The PDK used here is IHP SG13G2 with a modified .lib file: the timing, capacitance and power values were changed, while the .lef, .gds and wire RC files are unchanged. All results below are for the modified .lib, and differ from what the original PDK gives.

==> config.mk <==
export PLATFORM = ihp-sg13g2
export DESIGN_NAME = matriz_seta_varredura
export DESIGN_NICKNAME = d
export VERILOG_FILES = /design/src/rtl/matriz_seta_varredura.sv
export SDC_FILE = /design/constraint.sdc
export NUM_CORES = 1
export LEC_CHECK = 0
export ABC_AREA = 1
export BUFFER_PORTS_ARGS = -buffer_cell sg13g2_buf_2
export CORE_MARGIN = 22
export CORE_UTILIZATION = 50
export CTS_CLUSTER_DIAMETER = 80
export DETAILED_ROUTE_END_ITERATION = 16
export LIB_FILES = /design/modified/sg13g2_stdcell_typ_1p20V_25C.lib
export PLACE_DENSITY_LB_ADDON = 0.3
export SYNTH_ARGS = -nofsm -noshare
export SYNTH_HDL_FRONTEND = slang
export SYNTH_SLANG_ARGS = --single-unit
export TNS_END_PERCENT = 20
==> constraint.sdc <==
create_clock -name clk -period 3.3 [get_ports clk]
set_clock_uncertainty 0.1 [all_clocks]
set_input_delay 0.33 -clock clk [delete_from_list [all_inputs] [get_ports clk]]
set_output_delay 0.33 -clock clk [all_outputs]
set_load 0.005 [all_outputs]
==> src/rtl/matriz_seta_varredura.sv <==
// Column-scan controller for the 5x7 elevator direction LED matrix.
// Optional blink of the arrow symbols is built in when SETA_PISCA_EN is defined.
module matriz_seta_varredura #(
  parameter int DIV           = 50000,
  parameter int PISCA_QUADROS = 32
) (
  input  logic       clk,
  input  logic       reset,
  input  logic       enable,
  input  logic [1:0] sentido,
  output logic [4:0] colunas,
  output logic [6:0] linhas,
  output logic       fim_quadro
);

  localparam int CW = (DIV > 1) ? $clog2(DIV) : 1;

  logic [CW-1:0] cont;
  logic [2:0]    col_idx;
  logic [1:0]    simbolo_reg;
  logic          tick;
  logic          fim_frame;
  logic          apaga;
  logic [6:0]    padrao;

  assign tick      = (cont == CW'(DIV - 1));
  assign fim_frame = enable && tick && (col_idx == 3'd4);

  // Glyph table: bit r of the column vector lights row r
  always_comb begin
    padrao = 7'h00;
    case (simbolo_reg)
      2'b01: begin
        case (col_idx)
          3'd0, 3'd4: padrao = 7'h04;
          3'd1, 3'd3: padrao = 7'h06;
          3'd2:       padrao = 7'h7F;
          default:    padrao = 7'h00;
        endcase
      end
      2'b10: begin
        case (col_idx)
          3'd0, 3'd4: padrao = 7'h10;
          3'd1, 3'd3: padrao = 7'h30;
          3'd2:       padrao = 7'h7F;
          default:    padrao = 7'h00;
        endcase
      end
      2'b00:   padrao = 7'h08;
      default: padrao = 7'h00;
    endcase
  end

  // Symbol only changes at the frame boundary so the image never tears
  always_ff @(posedge clk or posedge reset) begin
    if (reset) begin
      cont        <= '0;
      col_idx     <= 3'd0;
      simbolo_reg <= 2'b11;
    end else if (!enable) begin
      cont        <= '0;
      col_idx     <= 3'd0;
      simbolo_reg <= sentido;
    end else begin
      if (tick) begin
        cont    <= '0;
        col_idx <= (col_idx == 3'd4) ? 3'd0 : col_idx + 3'd1;
        if (col_idx == 3'd4) simbolo_reg <= sentido;
      end else begin
        cont <= cont + CW'(1);
      end
    end
  end

`ifdef SETA_PISCA_EN
  localparam int QN = 2 * PISCA_QUADROS;
  localparam int QW = (QN > 1) ? $clog2(QN) : 1;

  logic [QW-1:0] quadro;

  always_ff @(posedge clk or posedge reset) begin
    if (reset) begin
      quadro <= '0;
    end else if (!enable) begin
      quadro <= '0;
    end else if (fim_frame) begin
      quadro <= (quadro == QW'(QN - 1)) ? '0 : quadro + QW'(1);
    end
  end

  assign apaga = ((simbolo_reg == 2'b01) || (simbolo_reg == 2'b10)) &&
                 (quadro >= QW'(PISCA_QUADROS));
`else
  // Arrows are steady; the blink period only matters in the blink build
  assign apaga = (PISCA_QUADROS < 0);
`endif

  always_ff @(posedge clk or posedge reset) begin
    if (reset) begin
      colunas    <= 5'b00000;
      linhas     <= 7'h7F;
      fim_quadro <= 1'b0;
    end else if (!enable) begin
      colunas    <= 5'b00000;
      linhas     <= 7'h7F;
      fim_quadro <= 1'b0;
    end else begin
      colunas    <= 5'b00001 << col_idx;
      linhas     <= apaga ? 7'h7F : ~padrao;
      fim_quadro <= fim_frame;
    end
  end

endmodule

==> ihp-sg13g2_excerpts/config.mk <==
# From ihp-sg13g2/config.mk (excerpt)
# A value set with ?= is a default, which the design's own settings replace.
export DONT_USE_CELLS += \
sg13g2_lgcp_1 \
sg13g2_sighold \
sg13g2_slgcp_1 \
sg13g2_dfrbp_2
export IO_PLACER_V ?= Metal2
export IO_PLACER_H ?= Metal3
export CORE_MARGIN ?= 17.5
export PLACE_DENSITY ?= 0.65
export MIN_ROUTING_LAYER    ?= Metal2
export MAX_ROUTING_LAYER    ?= Metal5
==> ihp-sg13g2_excerpts/tech.lef <==
# From ihp-sg13g2/lef/sg13g2_tech.lef (excerpt)
LAYER Metal1
  TYPE ROUTING ;
  DIRECTION HORIZONTAL ;
  PITCH 0.42 ;
  WIDTH 0.16 ;
END Metal1
LAYER Metal2
  TYPE ROUTING ;
  DIRECTION VERTICAL ;
  PITCH 0.48 ;
  WIDTH 0.20 ;
END Metal2
LAYER Metal3
  TYPE ROUTING ;
  DIRECTION HORIZONTAL ;
  PITCH 0.42 ;
  WIDTH 0.20 ;
END Metal3
LAYER Metal4
  TYPE ROUTING ;
  DIRECTION VERTICAL ;
  PITCH 0.48 ;
  WIDTH 0.20 ;
END Metal4
LAYER Metal5
  TYPE ROUTING ;
  DIRECTION HORIZONTAL ;
  PITCH 0.42 ;
  WIDTH 0.20 ;
END Metal5
# From ihp-sg13g2/lef/sg13g2_stdcell.lef (excerpt)
SITE CoreSite
  CLASS CORE ;
  SIZE 0.48 BY 3.78 ;
END CoreSite
==> ihp-sg13g2_excerpts/setRC.tcl <==
# From ihp-sg13g2/setRC.tcl (excerpt)
# kohm/um and pF/um, for estimates until the routed wires are extracted.
set_layer_rc -layer Metal2 -resistance 2.53519E-03 -capacitance 1.69121E-04
set_layer_rc -layer Metal3 -resistance 1.54329E-03 -capacitance 1.82832E-04
set_layer_rc -layer Metal4 -resistance 6.31424E-04 -capacitance 1.66454E-04
set_layer_rc -layer Metal5 -resistance 6.84051E-04 -capacitance 8.57431E-05
set_wire_rc -signal -resistance 2.07259E-03 -capacitance 1.73072E-04
set_wire_rc -clock -resistance 2.48603E-03 -capacitance 1.44812E-04
==> ihp-sg13g2_excerpts/modified/cells.lib <==
/* Modified .lib (not the original IHP SG13G2 values) */
/* Excerpt of the modified library that the flow read. Cells: for some kinds of gate, the type with
   the most total area after synthesis (run 1). Some cells of the worst setup path after synthesis
   (run 1) are included. Some of that path's arcs have their delay table, with only the index points
   near the path's slews and loads. Where several tables fit an arc's edges, the slowest sets its
   delay; tables that set no delay on this path are left out. Further tables are examples, with
   their first few index points only. Everything else is left out. */
/* /design/modified/sg13g2_stdcell_typ_1p20V_25C.lib (modified) */
library (sg13g2_stdcell_typ_1p20V_25C) {
  delay_model : table_lookup;
  capacitive_load_unit (1,pf);
  leakage_power_unit : "1pW";
  time_unit : "1ns";
  voltage_unit : "1V";
  nom_voltage : 1.2;
  power_lut_template (POWER_7x7ds1) {
    variable_1 : input_transition_time;
    variable_2 : total_output_net_capacitance;
  }
  lu_table_template (TIMING_DELAY_7x7ds1) {
    variable_1 : input_net_transition;
    variable_2 : total_output_net_capacitance;
  }
  power_lut_template (passive_POWER_7x1ds1) {
    variable_1 : input_transition_time;
  }
  cell (sg13g2_a21oi_1) {
    area : 9.072;
    cell_leakage_power : 133.938;
    pin (Y) {
      direction : "output";
      function : "!((A1*A2)+B1)";
      timing () {
        related_pin : "A1";
        timing_sense : negative_unate;
        timing_type : combinational;
        cell_rise (TIMING_DELAY_7x7ds1) {
          index_1 ("0.0186, 0.0966");
          index_2 ("0.001, 0.0234");
          values ( \
            "0.0849075, 0.323452", \
            "0.131493, 0.382203" \
          );
        }
      }
    }
    pin (A1) {
      direction : "input";
      capacitance : 0.00313448;
      rise_capacitance : 0.00310536;
      fall_capacitance : 0.0031636;
    }
    pin (A2) {
      direction : "input";
      capacitance : 0.00317147;
      rise_capacitance : 0.00321965;
      fall_capacitance : 0.00312329;
    }
    pin (B1) {
      direction : "input";
      capacitance : 0.00299342;
      rise_capacitance : 0.00306675;
      fall_capacitance : 0.0029201;
    }
  }
  cell (sg13g2_and2_1) {
    area : 9.072;
    cell_leakage_power : 200.911;
    pin (X) {
      direction : "output";
      function : "(A*B)";
      timing () {
        related_pin : "A";
        timing_sense : positive_unate;
        timing_type : combinational;
        cell_rise (TIMING_DELAY_7x7ds1) {
          index_1 ("0.0186, 0.0966");
          index_2 ("0.001, 0.0234, 0.039");
          values ( \
            "0.105413, 0.21478, 0.284268", \
            "0.156595, 0.26751, 0.336876" \
          );
        }
      }
    }
    pin (A) {
      direction : "input";
      capacitance : 0.00292394;
      rise_capacitance : 0.00292603;
      fall_capacitance : 0.00292185;
    }
    pin (B) {
      direction : "input";
      capacitance : 0.00291654;
      rise_capacitance : 0.00297792;
      fall_capacitance : 0.00285515;
    }
  }
  cell (sg13g2_buf_1) {
    area : 7.2576;
    cell_leakage_power : 132.38;
    pin (X) {
      direction : "output";
      function : "A";
      timing () {
        related_pin : "A";
        timing_sense : positive_unate;
        timing_type : combinational;
        cell_rise (TIMING_DELAY_7x7ds1) {
          index_1 ("0.0186, 0.0966");
          index_2 ("0.001, 0.0234, 0.039");
          values ( \
            "0.0775334, 0.179891, 0.24787", \
            "0.12944, 0.232796, 0.300885" \
          );
        }
      }
    }
    pin (A) {
      direction : "input";
      capacitance : 0.00248973;
      rise_capacitance : 0.002522;
      fall_capacitance : 0.00245746;
    }
  }
  cell (sg13g2_dfrbpq_1) {
    area : 48.9888;
    cell_leakage_power : 714.722;
    pin (Q) {
      direction : "output";
      function : "IQ";
      timing () {
        related_pin : "CLK";
        timing_sense : non_unate;
        timing_type : rising_edge;
        cell_rise (TIMING_DELAY_7x7ds1) {
          index_1 ("0.0186, 0.0966");
          index_2 ("0.001, 0.0234, 0.039");
          values ( \
            "0.292303, 0.41431, 0.495311", \
            "0.362561, 0.485643, 0.566861" \
          );
        }
      }
    }
    pin (CLK) {
      direction : "input";
      capacitance : 0.0034898;
      rise_capacitance : 0.00374138;
      fall_capacitance : 0.00319628;
      internal_power () {
        rise_power (passive_POWER_7x1ds1) {
          index_1 ("0.0186, 0.0966");
          values ( \
            "0.0129248, 0.0124728" \
          );
        }
      }
    }
    pin (D) {
      direction : "input";
      capacitance : 0.00178872;
      rise_capacitance : 0.00177601;
      fall_capacitance : 0.00180145;
    }
    pin (RESET_B) {
      direction : "input";
      capacitance : 0.00640919;
      rise_capacitance : 0.0064217;
      fall_capacitance : 0.00639876;
    }
    ff (IQ,IQN) {
      clear : "RESET_B'";
      clocked_on : "CLK";
      next_state : "D";
    }
  }
  cell (sg13g2_inv_1) {
    area : 5.4432;
    cell_leakage_power : 72.4537;
    pin (Y) {
      direction : "output";
      function : "!(A)";
      timing () {
        related_pin : "A";
        timing_sense : negative_unate;
        timing_type : combinational;
        cell_rise (TIMING_DELAY_7x7ds1) {
          index_1 ("0.0186, 0.0966, 0.174");
          index_2 ("0.001, 0.0234, 0.039");
          values ( \
            "0.0415407, 0.171492, 0.258837", \
            "0.0804635, 0.257306, 0.348131", \
            "0.0999078, 0.325281, 0.426699" \
          );
        }
      }
      internal_power () {
        related_pin : "A";
        rise_power (POWER_7x7ds1) {
          index_1 ("0.0186, 0.0966, 0.174");
          index_2 ("0.001, 0.0234");
          values ( \
            "0.00129061, 0.00165965", \
            "0.00129023, 0.00145422", \
            "0.00144619, 0.00140688" \
          );
        }
      }
    }
    pin (A) {
      direction : "input";
      capacitance : 0.00329757;
      rise_capacitance : 0.00335708;
      fall_capacitance : 0.00323807;
    }
  }
  cell (sg13g2_nand2_1) {
    area : 7.2576;
    cell_leakage_power : 112.119;
    pin (Y) {
      direction : "output";
      function : "!(A*B)";
    }
    pin (A) {
      direction : "input";
      capacitance : 0.00328996;
      rise_capacitance : 0.00333751;
      fall_capacitance : 0.00324241;
    }
    pin (B) {
      direction : "input";
      capacitance : 0.00339506;
      rise_capacitance : 0.00352947;
      fall_capacitance : 0.00326063;
    }
  }
  cell (sg13g2_nand2_2) {
    area : 10.8864;
    pin (Y) {
      direction : "output";
      function : "!(A*B)";
      timing () {
        related_pin : "A";
        timing_sense : negative_unate;
        timing_type : combinational;
        cell_fall (TIMING_DELAY_7x7ds1) {
          index_1 ("0.174, 0.3294");
          index_2 ("0.001, 0.0468");
          values ( \
            "0.0943167, 0.321115", \
            "0.119083, 0.409371" \
          );
        }
      }
      timing () {
        related_pin : "B";
        timing_sense : negative_unate;
        timing_type : combinational;
        cell_fall (TIMING_DELAY_7x7ds1) {
          index_1 ("0.0966, 0.174");
          index_2 ("0.001, 0.0468");
          values ( \
            "0.0894746, 0.265439", \
            "0.110333, 0.314657" \
          );
        }
      }
    }
    pin (A) {
      direction : "input";
      capacitance : 0.00637445;
      rise_capacitance : 0.00648001;
      fall_capacitance : 0.00626889;
    }
    pin (B) {
      direction : "input";
      capacitance : 0.00651297;
      rise_capacitance : 0.00678563;
      fall_capacitance : 0.0062403;
    }
  }
  cell (sg13g2_nand3_1) {
    area : 9.072;
    pin (Y) {
      direction : "output";
      function : "!(A*B*C)";
      timing () {
        related_pin : "A";
        timing_sense : negative_unate;
        timing_type : combinational;
        cell_fall (TIMING_DELAY_7x7ds1) {
          index_1 ("0.0966, 0.174, 0.3294");
          index_2 ("0.001, 0.0234");
          values ( \
            "0.108296, 0.338646", \
            "0.133588, 0.393633", \
            "0.168708, 0.485483" \
          );
        }
      }
    }
    pin (A) {
      direction : "input";
      capacitance : 0.00328294;
      rise_capacitance : 0.00332394;
      fall_capacitance : 0.00324193;
    }
    pin (B) {
      direction : "input";
      capacitance : 0.00343082;
      rise_capacitance : 0.003551;
      fall_capacitance : 0.00331064;
    }
    pin (C) {
      direction : "input";
      capacitance : 0.00339625;
      rise_capacitance : 0.00353428;
      fall_capacitance : 0.00325822;
    }
  }
  cell (sg13g2_nor2_1) {
    area : 7.2576;
    cell_leakage_power : 134.336;
    pin (Y) {
      direction : "output";
      function : "!(A+B)";
      internal_power () {
        related_pin : "B";
        rise_power (POWER_7x7ds1) {
          index_1 ("0.0186, 0.0966, 0.174");
          index_2 ("0.001, 0.0234");
          values ( \
            "0.00283408, 0.00336417", \
            "0.00272824, 0.0030428", \
            "0.00292375, 0.00301473" \
          );
        }
      }
    }
    pin (A) {
      direction : "input";
      capacitance : 0.00340556;
      rise_capacitance : 0.00337364;
      fall_capacitance : 0.00343748;
    }
    pin (B) {
      direction : "input";
      capacitance : 0.00326935;
      rise_capacitance : 0.0033519;
      fall_capacitance : 0.00318678;
    }
  }
  cell (sg13g2_nor2b_1) {
    area : 9.072;
    pin (Y) {
      direction : "output";
      function : "!(A+!B_N)";
      timing () {
        related_pin : "A";
        timing_sense : negative_unate;
        timing_type : combinational;
        cell_fall (TIMING_DELAY_7x7ds1) {
          index_1 ("0.0186, 0.0966");
          index_2 ("0.001, 0.0234");
          values ( \
            "0.0273311, 0.0921406", \
            "0.053849, 0.149735" \
          );
        }
      }
    }
    pin (A) {
      direction : "input";
      capacitance : 0.0032743;
      rise_capacitance : 0.00335707;
      fall_capacitance : 0.00319153;
    }
    pin (B_N) {
      direction : "input";
      capacitance : 0.00253784;
      rise_capacitance : 0.00257167;
      fall_capacitance : 0.00250403;
    }
  }
  cell (sg13g2_o21ai_1) {
    area : 9.072;
    cell_leakage_power : 210.222;
    pin (Y) {
      direction : "output";
      function : "!((A1+A2)*B1)";
      timing () {
        related_pin : "A1";
        timing_sense : negative_unate;
        timing_type : combinational;
        cell_rise (TIMING_DELAY_7x7ds1) {
          index_1 ("0.0186, 0.0966");
          index_2 ("0.001, 0.0234, 0.039");
          values ( \
            "0.0728572, 0.243753, 0.360773", \
            "0.10393, 0.279075, 0.396402" \
          );
        }
      }
    }
    pin (A1) {
      direction : "input";
      capacitance : 0.0028321;
      rise_capacitance : 0.00290991;
      fall_capacitance : 0.00275429;
    }
    pin (A2) {
      direction : "input";
      capacitance : 0.0028061;
      rise_capacitance : 0.00296313;
      fall_capacitance : 0.00264907;
    }
    pin (B1) {
      direction : "input";
      capacitance : 0.00269609;
      rise_capacitance : 0.00277168;
      fall_capacitance : 0.0026205;
    }
  }
  cell (sg13g2_xnor2_1) {
    area : 14.5152;
    cell_leakage_power : 253.197;
    pin (Y) {
      direction : "output";
      function : "!(A^B)";
      timing () {
        related_pin : "B";
        timing_sense : positive_unate;
        timing_type : combinational;
        when : "A";
        cell_rise (TIMING_DELAY_7x7ds1) {
          index_1 ("0.0186, 0.0966, 0.174, 0.3294");
          index_2 ("0.001, 0.0234, 0.039");
          values ( \
            "0.0769212, 0.152432, 0.200806", \
            "0.113374, 0.190588, 0.239411", \
            "0.137497, 0.215722, 0.264778", \
            "0.171571, 0.252617, 0.301438" \
          );
        }
      }
    }
    pin (A) {
      direction : "input";
      capacitance : 0.00500339;
      rise_capacitance : 0.00503293;
      fall_capacitance : 0.00497385;
    }
    pin (B) {
      direction : "input";
      capacitance : 0.0045286;
      rise_capacitance : 0.00454755;
      fall_capacitance : 0.00450964;
    }
  }
}
# results with the modified .lib
# == Word-level counts from Yosys, hierarchy flattened ==
# Cells that the tools add are included.
# totals
inputBits,5
regBits,34
out_inout_bits,13
# classes
reduce_logical,7
n_mux,14
bitwise,1
n_eq_ne,9
addsub,2
shifts,1
# op_table
operator,count
$pmux W7 S3,3
$mux W16,2
$add A16 B1 Y16 const B,1
$eq A16 B16 Y1 const B,1
$mux W3,3
$mux W7,1
$not A7 Y7,1
$eq A3 B2 Y1 const B,2
$mux W2,3
$mux W5,1
$shl A1 B3 Y5 const A,1
$ne A2 B1 Y1 const B,2
$reduce_or A2 Y1,2
$add A3 B1 Y3 const B,1
$eq A3 B1 Y1 const B,1
$eq A3 B3 Y1 const B,1
$logic_not A3 Y1,1
$eq A2 B1 Y1 const B,1
$eq A2 B2 Y1 const B,1
$logic_and A1 B1 Y1,2
$logic_not A2 Y1,1
$reduce_and A2 Y1,1
$mux W1,1

# == Depth between registers and ports, before layout ==
# Gate-level depths: netlist (run 1).
# logic_depth
word_depth,6
ltp_mapped,10
ltp_nobuf,10

# == Worst setup path after synthesis (run 1) ==
# OpenSTA, ideal clock, no wires.
# synth_path
path_kind,register -> register
startpoint,reg cont[0]
endpoint,reg cont[15]
path_slack_ns,0.945
arrival_time_ns,2.026
required_time_ns,2.971
n_path_buf,0
stages_incl_launch_ff,11
setup_time_ns,0.229
cell_sequence,dfrbpq_1 nand2_2 nor3_2 nand3_1 nor3_2 nand3_1 nor3_2 nand2_2 nor3_2 xnor2_1 nor2b_1
# synth_via
elab_chain_cells,3
# synth_rtl
item,line_no,text
from (decl),18,logic [CW-1:0] cont;
from (signal assigned),70,cont <= cont + CW'(1);
$add A16 B1 Y16 / $eq A16 B16 Y1 (equally long branches),"70, 26",
$mux W16 (*),65,if (tick) begin
$mux W16 (*),60,end else if (!enable) begin
# Mark *: on every way between the ends. The rest lies on a longest branch, timed or not.
# A chain may end at the register's enable or synchronous reset.

# == Worst setup path after layout (run 1) ==
# Ends and elaborated chain as after synthesis.

# == Cells and area after synthesis (run 1), for the excerpt's cell types ==
# synth_cell_usage
cell,count,area_um2
dfrbpq_1,33,1616.6
nor2_1,29,210.5
inv_1,30,163.3
o21ai_1,18,163.3
nand2_1,11,79.8
nor2b_1,5,45.4
a21oi_1,4,36.3
nand3_1,4,36.3
nand2_2,2,21.8
buf_1,2,14.5
xnor2_1,1,14.5
and2_1,1,9.1
other types (7),19,206.8
total,159,2618.1

# == Cell delays on the worst setup path before layout (run 1) ==
# OpenSTA, ideal clock, no wires.
# synth_launch
path_kind,register -> register
launch_clk_at_ns,0.0000
# synth_arcs
cell,arc,edges,input_slew_ns,fanout,output_load_pF,cell_delay_ns,out_arrival_ns
dfrbpq_1,CLK -> Q,rise -> rise,0.0000,3,0.0131,0.3414,0.3414
nand2_2,B -> Y,rise -> fall,0.1191,3,0.0125,0.1417,0.4831
nor3_2,C -> Y,fall -> rise,0.0949,4,0.0134,0.1584,0.6416
nand3_1,A -> Y,rise -> fall,0.1603,3,0.0125,0.2596,0.9012
nor3_2,C -> Y,fall -> rise,0.2236,4,0.0134,0.1945,1.0957
nand3_1,A -> Y,rise -> fall,0.1821,3,0.0125,0.2701,1.3658
nor3_2,C -> Y,fall -> rise,0.2294,3,0.0128,0.1921,1.5579
nand2_2,A -> Y,rise -> fall,0.1790,3,0.0125,0.1524,1.7104
nor3_2,C -> Y,fall -> rise,0.1165,2,0.0079,0.1326,1.8429
xnor2_1,B -> Y,rise -> rise,0.1245,1,0.0034,0.1302,1.9731
nor2b_1,A -> Y,rise -> fall,0.0850,1,0.0018,0.0532,2.0263
# synth_capture
arrival_time_ns,2.0263
required_time_ns,2.9709
path_slack_ns,0.9446

# results with the modified .lib
==> flow_results.org, run 1 <==
** Run status
- The flow ran to the end, and the final reports show no timing, DRC or antenna violations.

** Timing
- Setup total negative slack :: 0 ps
- Slew headroom :: 0.834
- Setup repair after global routing left no endpoint under its margin.
- The final count of pins violating max slew was 0.
- Finish-stage setup viols :: 0
- Hold violation count in the final report :: 0
- For the pin with the worst max-slew slack, the measured transition is 416 ps.
- Dividing the final minimum period by the clock period gives 0.830.
- Based on the critical path, the design can be clocked at up to 365 MHz.
- Pins over their fanout limit :: 0
- Final critical-path required period :: 2740 ps

** Floorplanning
- The die is 116 microns wide.
- Starting density of the core :: 0.534
- The floorplan step defined a die boundary enclosing 13500 sq um.
- Number of placement rows :: 18
- Die height :: 116 microns
- Pin placement for this block handled 18 I/O pins.
- Tap cell count :: 0
- After floorplanning, the core was sized to cover 4900 sq um.

** Routing
- Routed length per placed instance :: 19.2 microns
- Violation count after the first detailed-routing iteration :: 66
- The routed layout has 1103 vias.
- Vias per cell :: 5.54
- The first TritonRoute pass finished after 4 iterations.
- Residual DRC :: 0
- Routed wire length :: 3820 microns
- Count of nets left with antenna violations after detail routing :: 0

** Run
- Across the run, the number of max-cap violations was 0.

** GRT
- Entering global routing, the biggest net connects 9 pins.
- Number of antenna violations at the first check in global routing :: 0
- Gr ovfl total :: 0
- For this run, the total global-route usage over all layers was measured as 0.0425.
- Wire length of the first global-routing pass :: 6290 microns
- Via count of the first global-routing pass :: 1079

** Yosys
- Share of the synthesized netlist area taken by xor and xnor gates :: 0.00554
- Count of synthesis-stage warnings from yosys :: 1
- After synthesis, the share of cell area in mux cells is 0.
- Number of storage elements in the synthesis netlist :: 33
- Of the synthesized area, sequential elements account for 0.617.
- Compound-gate portion of the synthesized area :: 0.0804
- Synthesis produced a netlist with a net count of 164.
- Area share of and/or/nand/nor cells after synthesis :: 0.226
- Yosys top cell area share :: 0.617
- Dominant combinational cell family by area after synthesis :: simple AND/OR/NAND/NOR gates
- After technology mapping, the gate count stands at 159.
- Cells taking the most area after synthesis :: dfrbpq_1 62%, nor2_1 8.0%, inv_1 6.2%, o21ai_1 6.2%, nand2_1 3.0%
- Synthesized area :: 2620 sq um
- Number of distinct standard cells referenced by the synthesized netlist :: 19
- Per-instance average area after synthesis :: 16.5 sq um
- dfrbpq_1 takes more of the synthesized area than any other cell.

** CTS
- CTS placed an instance of buf_4 at the clock tree root.
- Clock insertion delay at the later pin of the skew report :: 380 ps
- Buffers inserted during clock tree synthesis total 9.
- Hold_buf cts :: 0
- In this run, post-CTS repair resized a total of 0 instances.
- The clock net in this run drives a total of 33 sinks.
- The clock passes through at most 2 buffers.
- TritonCTS built the clock tree.
- Clock-pin slew was measured on the worst setup and hold paths at 70 ps.
- Post-CTS timing repair inserted 0 buffers for setup.
- The H-tree was split into 3 levels.

** Worst setup path
- Sort of element at the end of the critical path :: register
- Endpoint required time on the critical path :: 3380 ps
- Critical path type :: reg2reg
- Worst endpoint data arrival time :: 2820 ps
- STA classifies the critical path startpoint as a register.
- Of all nets on the critical path, the largest fanout is 4.

** Finish
- Fill cells in the final layout number 256.
- Largest register by flop count :: cont
- Fraction of layout instances using a drive strength above 1 :: 0.166
- Count of nets after finishing :: 199
- Fin area :: 2990 sq um
- Area grow syn2layout :: 14.3%
- Antenna diode count :: 0
- Final core utilization :: 0.611
- Top flop regs :: cont: 16 flops, linhas: 6 flops, colunas: 5 flops
- The register with the most flip-flops in the layout has 16 of them.

** Placed design
- At the end of routability-driven placement, the weighted congestion stood at 0.503.
- Total cell area at the placement stage :: 2820 sq um
- Buffers placed on the I/O ports in this run total 17.
- Detailed placement HPWL :: 2970 microns

** Pwr
- Across the VDD grid, the largest voltage drop is 2.13 mV.
- Power spread over the standard cell area amounts to 311 nW/um^2.
- The analysis attributes to cell leakage a power of 213 nW.

** Worst hold path
- Class of the tightest hold or removal check :: in2reg
synth_stat cells (all sizes together):
| master | instances |
|---|---|
| buf | 2 |
| nand4 | 2 |
| nor4 | 1 |
| o21ai | 18 |
| nor2b | 5 |
| a22oi | 1 |
| inv | 31 |
| nand2b | 2 |
| and2 | 1 |
| nand3 | 4 |
| nand2 | 13 |
| nor3 | 12 |
| xnor2 | 1 |
| dfrbpq | 33 |
| a21oi | 4 |
| nor2 | 29 |
metal layers:
metal / wire, microns / track usage / vias to the layer above
Metal5: 0 / 0 / -
Metal4: 63 / 0.00139 / 0
Metal3: 1560 / 0.0635 / 17
Metal2: 2200 / 0.112 / 480
Metal1: - / - / 606
worst paths after layout:
check	from	depth (start not counted)	end	slack, ps
setup / recovery	cont[0]	10	cont[15]	560
hold / removal	sentido[0]	2	simbolo_reg[0]	60
setup reg to reg	cont[0]	10	cont[15]	560
hold reg to reg	col_idx[1]	1	colunas[1]	460
max in group asynchronous	reset	4	cont[1]	1820
min in group asynchronous	reset	3	col_idx[1]	690
layout make-up:
| cell class | instances | area (sq um) | area share |
|---|---|---|---|
| sequential | 33 | 1620 | 0.540 |
| multi-input combinational | 93 | 816 | 0.273 |
| timing repair buffer | 26 | 220 | 0.0734 |
| inverter | 31 | 171 | 0.0570 |
| clock buffer | 9 | 131 | 0.0437 |
| clock inverter | 7 | 38.1 | 0.0127 |
metrics by stage:
step / worst slack [ps] / cells / hold WS (ps) / total power, mW
after floorplan: 787 / 159 / 356 / 0.703
after global placement: 748 / 183 / 405 / 0.718
after detailed placement: 614 / 183 / 410 / 0.720
after CTS: 573 / 199 / 43.9 / 0.936
after global routing: 368 / 199 / 43.5 / 0.959
final: 560 / 199 / 57.4 / 0.930
cell usage in the layout, fill, tap and decap left out, types with 5 or more instances in the layout:
master | Yosys | final
inv_1 | 30 | 37
buf_2 | 0 | 17
dfrbpq_1 | 33 | 33
o21ai_1 | 18 | 18
nor2b_1 | 5 | 5
buf_1 | 2 | 9
buf_4 | 0 | 9
nor3_1 | 8 | 8
nand2_1 | 11 | 11
nor2_1 | 29 | 29
where the power goes:
part | switching, mW | total (mW) | internal (mW)
Sequential | 0.00672 | 0.659 | 0.652
Clock | 0.109 | 0.222 | 0.114
Combinational | 0.0297 | 0.0482 | 0.0185
Total | 0.145 | 0.930 | 0.784
critical path, stage by stage, from the launching register on:
cell      delay (ps)
dfrbpq_1         420
nand2_2          160
nor3_2           190
nand3_1          300
nor3_2           250
nand3_1          330
nor3_2           230
nand2_2          180
nor3_2           170
xnor2_1          150
nor2b_1           60
logic make-up (layout without fill, tap and decap cells):
family          Yosys count  in the layout
compound gates           23             23
xor+xnor                  1              1
buf+inv                  33             73
flops                    33             33
simple gates             69             69
Note: power is estimated with default switching activity, not from simulation.
==> inputs of run 2 (changes only) <==
- ABC_AREA: 1 -> 0
- clock period: 3.3 -> 2.9 ns (I/O delays scaled with it)
# results with the modified .lib
==> run 2 against run 1 <==
Sequential power up 12%. Synthesized area up 7.0%. Fmax up 8.7%. Synthesized cell count up 1.3%. Design area up 4.9%. Wire length up 9.5%. Worst hold slack better by 110 ps. Die area up 4.3%. Register-to-register slack worse by 180 ps. Critical path type unchanged. Critical path depth down 6. Total power up 11%. Clock power up 15%. Largest cell class unchanged.
==> flow_results.org, run 2 <==
** Pwr
- PnR Total Power :: 1.03 mW
- Relative contribution of combinational cells to total power :: 0.037
- Switching fraction of total power :: 0.152
- Highest ir drop seen on vdd :: 1.65 mV
- The internal power of the cells totals 872 uW.
- Summed over all nets, the switching power comes to 156 uW.
- Pleak :: 245 nW
- The share of total power dissipated in sequential elements is 0.714.
- Of the total power, the clock network draws 0.249.
- Cell Pwr Density :: 328 nW/um^2

** Run
- Max-capacitance violation count :: 0

** CTS
- Post-CTS Resized :: 0
- Number of sinks driven by the clock tree :: 33
- Counting along the longest clock path gives a buffer depth of 2.
- TritonCTS clock tree :: done
- Clock insertion delay at the later pin of the skew report :: 380 ps
- CTS H-tree lvls :: 3
- The number of hold buffers added after CTS was 0.
- Post-CTS Setup Bufs :: 0
- The cell sitting at the root of the clock tree is a buf_4.
- Clock tree synthesis inserted a total of 9 buffers.
- After clock tree synthesis, the clock-pin slew on the worst setup and hold paths is 70 ps.

** Floorplanning
- The die covers 14100 sq um.
- Core outline area :: 5340 sq um
- For this design the top-level I/O count stands at 18.
- The floorplan has 19 rows.
- Starting density of the core :: 0.524
- The die is 119 microns tall.
- Width of the die :: 119 microns
- Across the placement rows, the number of tap cells is 0.

** Timing
- In the finished design, the share of the clock period the worst path needs comes to 0.869.
- Setup total negative slack :: 0 ps
- Finish-stage setup viols :: 0
- Hold violation count in the final report :: 0
- The worst pin sits at a relative slew slack of 0.726.
- Setup repair after global routing left no endpoint under its margin.
- Final critical-path required period :: 2520 ps
- Number of slew-limit violations in the final report :: 0
- Post-route setup slack :: 379 ps
- Hold timing on the final database bottoms out at a slack of 171 ps.
- Transition time at the pin with the least slew margin :: 687 ps
- Achievable frequency :: 397 MHz
- The max-fanout violation count was 0.

** Yosys
- A synthesized cell averages 17.4 sq um.
- Fraction of the yosys area taken by sequential cells :: 0.577
- Counting distinct cell types in the post-synthesis netlist gives 26.
- Summed over all instances, the cell type with the most area after synthesis is dfrbpq_1.
- Synthesized instance count :: 161
- For this run, the number of Yosys warnings is 1.
- Yosys top cell area share :: 0.577
- The cell area that synthesis handed to floorplanning was 2800 sq um.
- Number of storage elements in the synthesis netlist :: 33
- Most instantiated flip-flop cell in the synthesis netlist :: dfrbpq_1
- Cells taking the most area after synthesis :: dfrbpq_1 58%, nor2_1 8.8%, xnor2_1 4.7%, xor2_1 2.6%, inv_1 2.3%
- Net count after synthesis :: 166
- In the synthesized netlist, the cells that appear most often are 34 x nor2_1, 33 x dfrbpq_1, 12 x inv_1, 9 x nand2_1, 9 x xnor2_1.
- In the post-synthesis netlist, the cell with the most instances is nor2_1.

** Placed design
- Buffers placed on the I/O ports in this run total 17.
- Detailed placement HPWL :: 3110 microns
- OpenSTA, run right after detailed placement, puts the worst setup slack at 443 ps.
- Summing all placed instances gives a cell area of 2970 sq um.
- In this run, placement finished with an instance count of 181.
- At the end of routability-driven placement, the weighted congestion stood at 0.486.

** Finish
- Fin area :: 3140 sq um
- The register with the most flip-flops in the layout has 16 of them.
- The largest registers in the layout are cont: 16 flops, linhas: 6 flops, colunas: 5 flops.
- The repair_antennas step left the layout with diodes totalling 0.
- Leading cell types in the layout, fill and taps excluded :: 34 x nor2_1, 33 x dfrbpq_1, 19 x inv_1, 17 x buf_2
- From synthesis to final layout, the design area changed by 12.0%.
- Largest register by flop count :: cont
- Most common cell after layout, fill and taps aside :: nor2_1
- For this run, the share of the core covered by cells in the final layout is 0.587.
- Count of nets after finishing :: 197
- In the final layout, the share of cells above drive strength 1 is 0.137.
- Fill cell total of the finished layout :: 284
- Count of non-filler cells in the finished layout :: 197

** Routing
- Residual DRC :: 0
- Summed over all layers, the routed wires come to 4180 microns.
- Violation count after the first detailed-routing iteration :: 59
- TritonRoute pass-1 iters :: 4
- Number of vias in the routed layout :: 1177
- In the routed layout, each cell is associated on average with a via count of 5.97.
- The detail route stage leaves a number of antenna-violating nets equal to 0.
- Dividing the detail-routed wire length by the instance count gives 21.2 microns.

** Worst setup path
- The worst setup path is launched from a register.
- Register-to-register setup slack :: 380 ps
- At the worst endpoint, the arrival time is 2480 ps.
- The setup path with the least slack is of type reg2reg.
- Along the worst path, the maximum fanout reaches 6.
- The worst register-to-register path has a depth of 4.
- STA classifies the critical path endpoint as a register.
- Data on the critical path is required at its endpoint by 2860 ps.

** GRT
- The first global-routing pass estimated 6940 microns of wire.
- Number of antenna violations at the first check in global routing :: 0
- For this run the aggregate overflow at the end of global routing stands at 0.
- Combined global-route utilization of all metal layers :: 0.0450
- Via count of the first global-routing pass :: 1165
- Pin count of the biggest net entering global routing :: 9

** Worst hold path
- Class of the tightest hold or removal check :: in2reg
- Worst hold path depth :: 3

** Run status
- Run status :: finished, final reports clean
## run 2: changes by cell type in the layout (fill, tap and decap cells not counted), sizes merged, moves of 3 or more
cell,previous run,this run
nand4,2,5
and2,1,4
nand2,13,9
nor3,12,7
xnor2,1,9
o21ai,18,7
nor4,1,4
a21oi,4,1
nor2,29,34
a22oi,1,4
xor2,0,5
or4,0,3
inv,38,19
## run 2: power groups by stage
stage	combinational (mW)	sequential, mW	clock [mW]
after floorplan	0.0247	0.750	0
after global placement	0.0366	0.749	0
after detailed placement	0.0380	0.749	0
after CTS	0.0382	0.735	0.262
after global routing	0.0424	0.734	0.283
final	0.0376	0.735	0.256
## run 2: worst paths after layout
path                                from              to
worst max-delay path             cont[0]  simbolo_reg[1]
worst min-delay path              enable        cont[13]
worst max register to register   cont[0]  simbolo_reg[1]
worst min register to register  cont[15]        cont[15]
max in group asynchronous          reset        cont[13]
min in group asynchronous          reset      col_idx[0]
## run 2: final cells by class
cell class	instances	area, sq um	area share
clock inverters	7	38.1	0.0121
clock buffers	9	131	0.0416
inverters	12	65.3	0.0208
multi-input cells	110	1070	0.340
repair buffers	26	220	0.0700
flip-flops and latches	33	1620	0.515
## run 2: kinds of logic after synthesis
logic type,share of synthesized area
buffers and inverters,0.0421
flip-flops,0.577
AO/OA/AOI/OAI,0.0518
XOR/XNOR,0.0725
AND/OR/NAND/NOR,0.250
multiplexers,0.00648
## run 2: layer usage
metal | vias to the layer above | GRT usage | wire, microns
Metal5 | - | 0 | 0
Metal4 | 0 | 0 | 63
Metal3 | 18 | 0.0678 | 1800
Metal2 | 530 | 0.119 | 2320
Metal1 | 629 | - | -
## run 2: worst max-delay path, cell delays in order (launching register included)
cell	delay, ps
dfrbpq_1	490
nand4_1	280
or4_1	620
or2_1	390
a221oi_1	320
==> inputs of run 3 (changes only) <==
- CORE_UTILIZATION: 50 -> 45
- GPL_TIMING_DRIVEN: not set -> 1
- clock period: 2.9 -> 2.82 ns (I/O delays scaled with it)
# results with the modified .lib
==> run 3 against run 2 <==
Utilization is 5.9 points lower. Fmax down 0.75%. Via count down 1.3%. Clock power is 2% higher. Critical endpoint is now simbolo_reg[0]. Largest power group unchanged. Register-to-register slack got worse by 99 ps. Critical path type unchanged.
==> flow_results.org, run 3 (synthesis results as in run 2) <==
** Run status
- The flow ran to the end, and the final reports show no timing, DRC or antenna violations.

** CTS
- Post-CTS Setup Bufs :: 0
- Clock insertion delay at the later pin of the skew report :: 380 ps
- After clock tree synthesis, the clock-pin slew on the worst setup and hold paths is 70 ps.
- TritonCTS created 9 clock buffers.
- The clock tree synthesis step divided the H-tree into 3 levels.
- Clock tree synthesis found a total of 33 sinks.
- Once the clock tree was built, the resizer swapped 0 gates to a different size.
- Hold repair after CTS inserted 0 buffers.
- The cell sitting at the root of the clock tree is a buf_4.
- Maximum clock insertion buffer count :: 2
- TritonCTS clock tree :: done

** Floorplanning
- Die height :: 123 microns
- The initial utilization of the core area, before any placement, comes to 0.471.
- Width of the die :: 123 microns
- The design received a total of 0 well taps at floorplan.
- The initialized floorplan defines 20 standard-cell rows.
- # IOs :: 18
- The die covers 15100 sq um.
- Core outline area :: 5950 sq um

** Worst setup path
- Critical path type :: reg2reg
- STA classifies the critical path endpoint as a register.
- For the worst setup path, the data arrival time is 2480 ps.
- For the worst setup path, the data required time is 2760 ps.
- Along the worst path, the maximum fanout reaches 6.
- Category of the worst setup path launch point :: register

** Pwr
- Psw :: 158 uW
- The share of total power dissipated in the clock network is 0.246.
- Of the total power, the share spent switching nets is 0.150.
- PnR Total Power :: 1.06 mW
- VDD sags by at most 1.56 mV.
- Cell Pwr Density :: 336 nW/um^2
- Pleak :: 304 nW
- Of the total power, combinational logic draws 0.037.
- Of the total power, registers draw 0.717.
- The internal portion of the total power is 897 uW.

** GRT
- In the global route stage, Metal2 resource usage came out at 0.109.
- The initial antenna violation count is 0.
- For this run, the total global-route usage over all layers was measured as 0.0420.
- Via count of the first global-routing pass :: 1139
- Gr ovfl total :: 0
- Wire length of the first global-routing pass :: 7110 microns
- Most Used Layer, Global Route :: Metal2
- Pin count of the biggest net entering global routing :: 9
- Metal3 demand-to-capacity share in global routing :: 0.0648
- GRT Metal4 Usage :: 0

** Timing
- Hold violation count in the final report :: 0
- In this run the tightest slew margin relative to its limit is 0.786.
- Setup total negative slack :: 0 ps
- Number of slew-limit violations in the final report :: 0
- The max-fanout violation count was 0.
- For the pin with the worst max-slew slack, the measured transition is 535 ps.
- Setup repair after global routing left no endpoint under its margin.
- The clock period could shrink to 2540 ps.
- Dividing the final minimum period by the clock period gives 0.901.
- Setup violations remaining at the end of the flow were counted as 0.
- Timing would allow up to 394 MHz.

** Finish
- In the layout the commonest cells are 34 x nor2_1, 33 x dfrbpq_1, 19 x inv_1, 17 x buf_2, 10 x buf_1.
- Count of nets after finishing :: 198
- The register with the most flip-flops in the final layout is cont.
- Max reg flops :: 16
- Antenna diode count :: 0
- Top flop regs :: cont: 16 flops, linhas: 6 flops, colunas: 5 flops
- Counting the fill cells in the layout gives 343.
- Fraction of layout instances using a drive strength above 1 :: 0.136
- Area grow syn2layout :: 12.2%
- The library cell used most frequently in the layout, excluding fill and tap cells, is nor2_1.

** Worst hold path
- Class of the tightest hold or removal check :: in2reg

** Placed design
- At the end of routability-driven placement, the weighted congestion stood at 0.510.
- Summed over all nets, the half-perimeter wirelength after detailed placement is 3310 microns.
- Quantity of I/O buffers inserted on ports :: 17

** Routing
- After detailed routing, the average wire length per cell comes to 21.9 microns.
- WL Metal3 :: 1880 microns
- Vias per cell :: 5.87
- Summing over every cut layer, the via total after detailed routing is 1162.
- Violation count after the first detailed-routing iteration :: 72
- The detail route stage leaves a number of antenna-violating nets equal to 0.
- The final layout contains routed wiring with a total length of 4330 microns.
- Residual DRC :: 0
- Wire length the detailed router placed on Metal2 :: 2350 microns
- Detailed-routed wire length on Metal4 :: 100 microns
- TritonRoute pass-1 iters :: 4

** Run
- Max-capacitance violation count :: 0
run 3: path summary, 6_finish.rpt:
path                       startpoint              to  slack, ps  depth (start not counted)
min reg2reg                  cont[15]        cont[15]        480                          2
max reg2reg                   cont[0]  simbolo_reg[0]        280                          4
min                            enable        cont[13]        180                          3
max                           cont[0]  simbolo_reg[0]        280                          4
min in group asynchronous       reset      colunas[1]        570                          2
max in group asynchronous       reset         cont[3]       1470                          3
run 3: power by group through the flow:
stage                     logic (mW)  clock network (mW)  registers (mW)
after floorplan               0.0254                   0           0.771
after global placement        0.0383                   0           0.770
after detailed placement      0.0397                   0           0.771
after CTS                     0.0400               0.264           0.756
after global routing          0.0435               0.286           0.756
final                         0.0391               0.260           0.756
run 3: worst max-delay path, cell delays in order, from the launching register on:
cell	delay (ps)
dfrbpq_1	480
nand4_1	270
or4_1	630
or2_1	390
a221oi_1	330
run 3: routing by layer:
| metal | part of all wire | up-vias |
|---|---|---|
| Metal5 | 0 | - |
| Metal4 | 0.023 | 0 |
| Metal3 | 0.43 | 16 |
| Metal2 | 0.54 | 510 |
| Metal1 | - | 636 |
run 3: layout make-up:
type / count / area, sq um / area share
inverters: 12 / 65.3 / 0.0208
multi-input cells: 110 / 1070 / 0.339
flip-flops and latches: 33 / 1620 / 0.514
clock buffers: 9 / 131 / 0.0415
repair buffers: 27 / 227 / 0.0721
clock inverters: 7 / 38.1 / 0.0121
run 3: per-stage QoR:
step                      std cells  hold WS [ps]  instance area, sq um   util  worst slack [ps]
after detailed placement        182           432                  2980  0.500               347
after CTS                       198           178                  3140  0.528               284
final                           198           178                  3140  0.528               280
after global routing            198           181                  3140  0.528               113
after floorplan                 161           344                  2800      -               355
after global placement          182           434                  2980  0.500               500
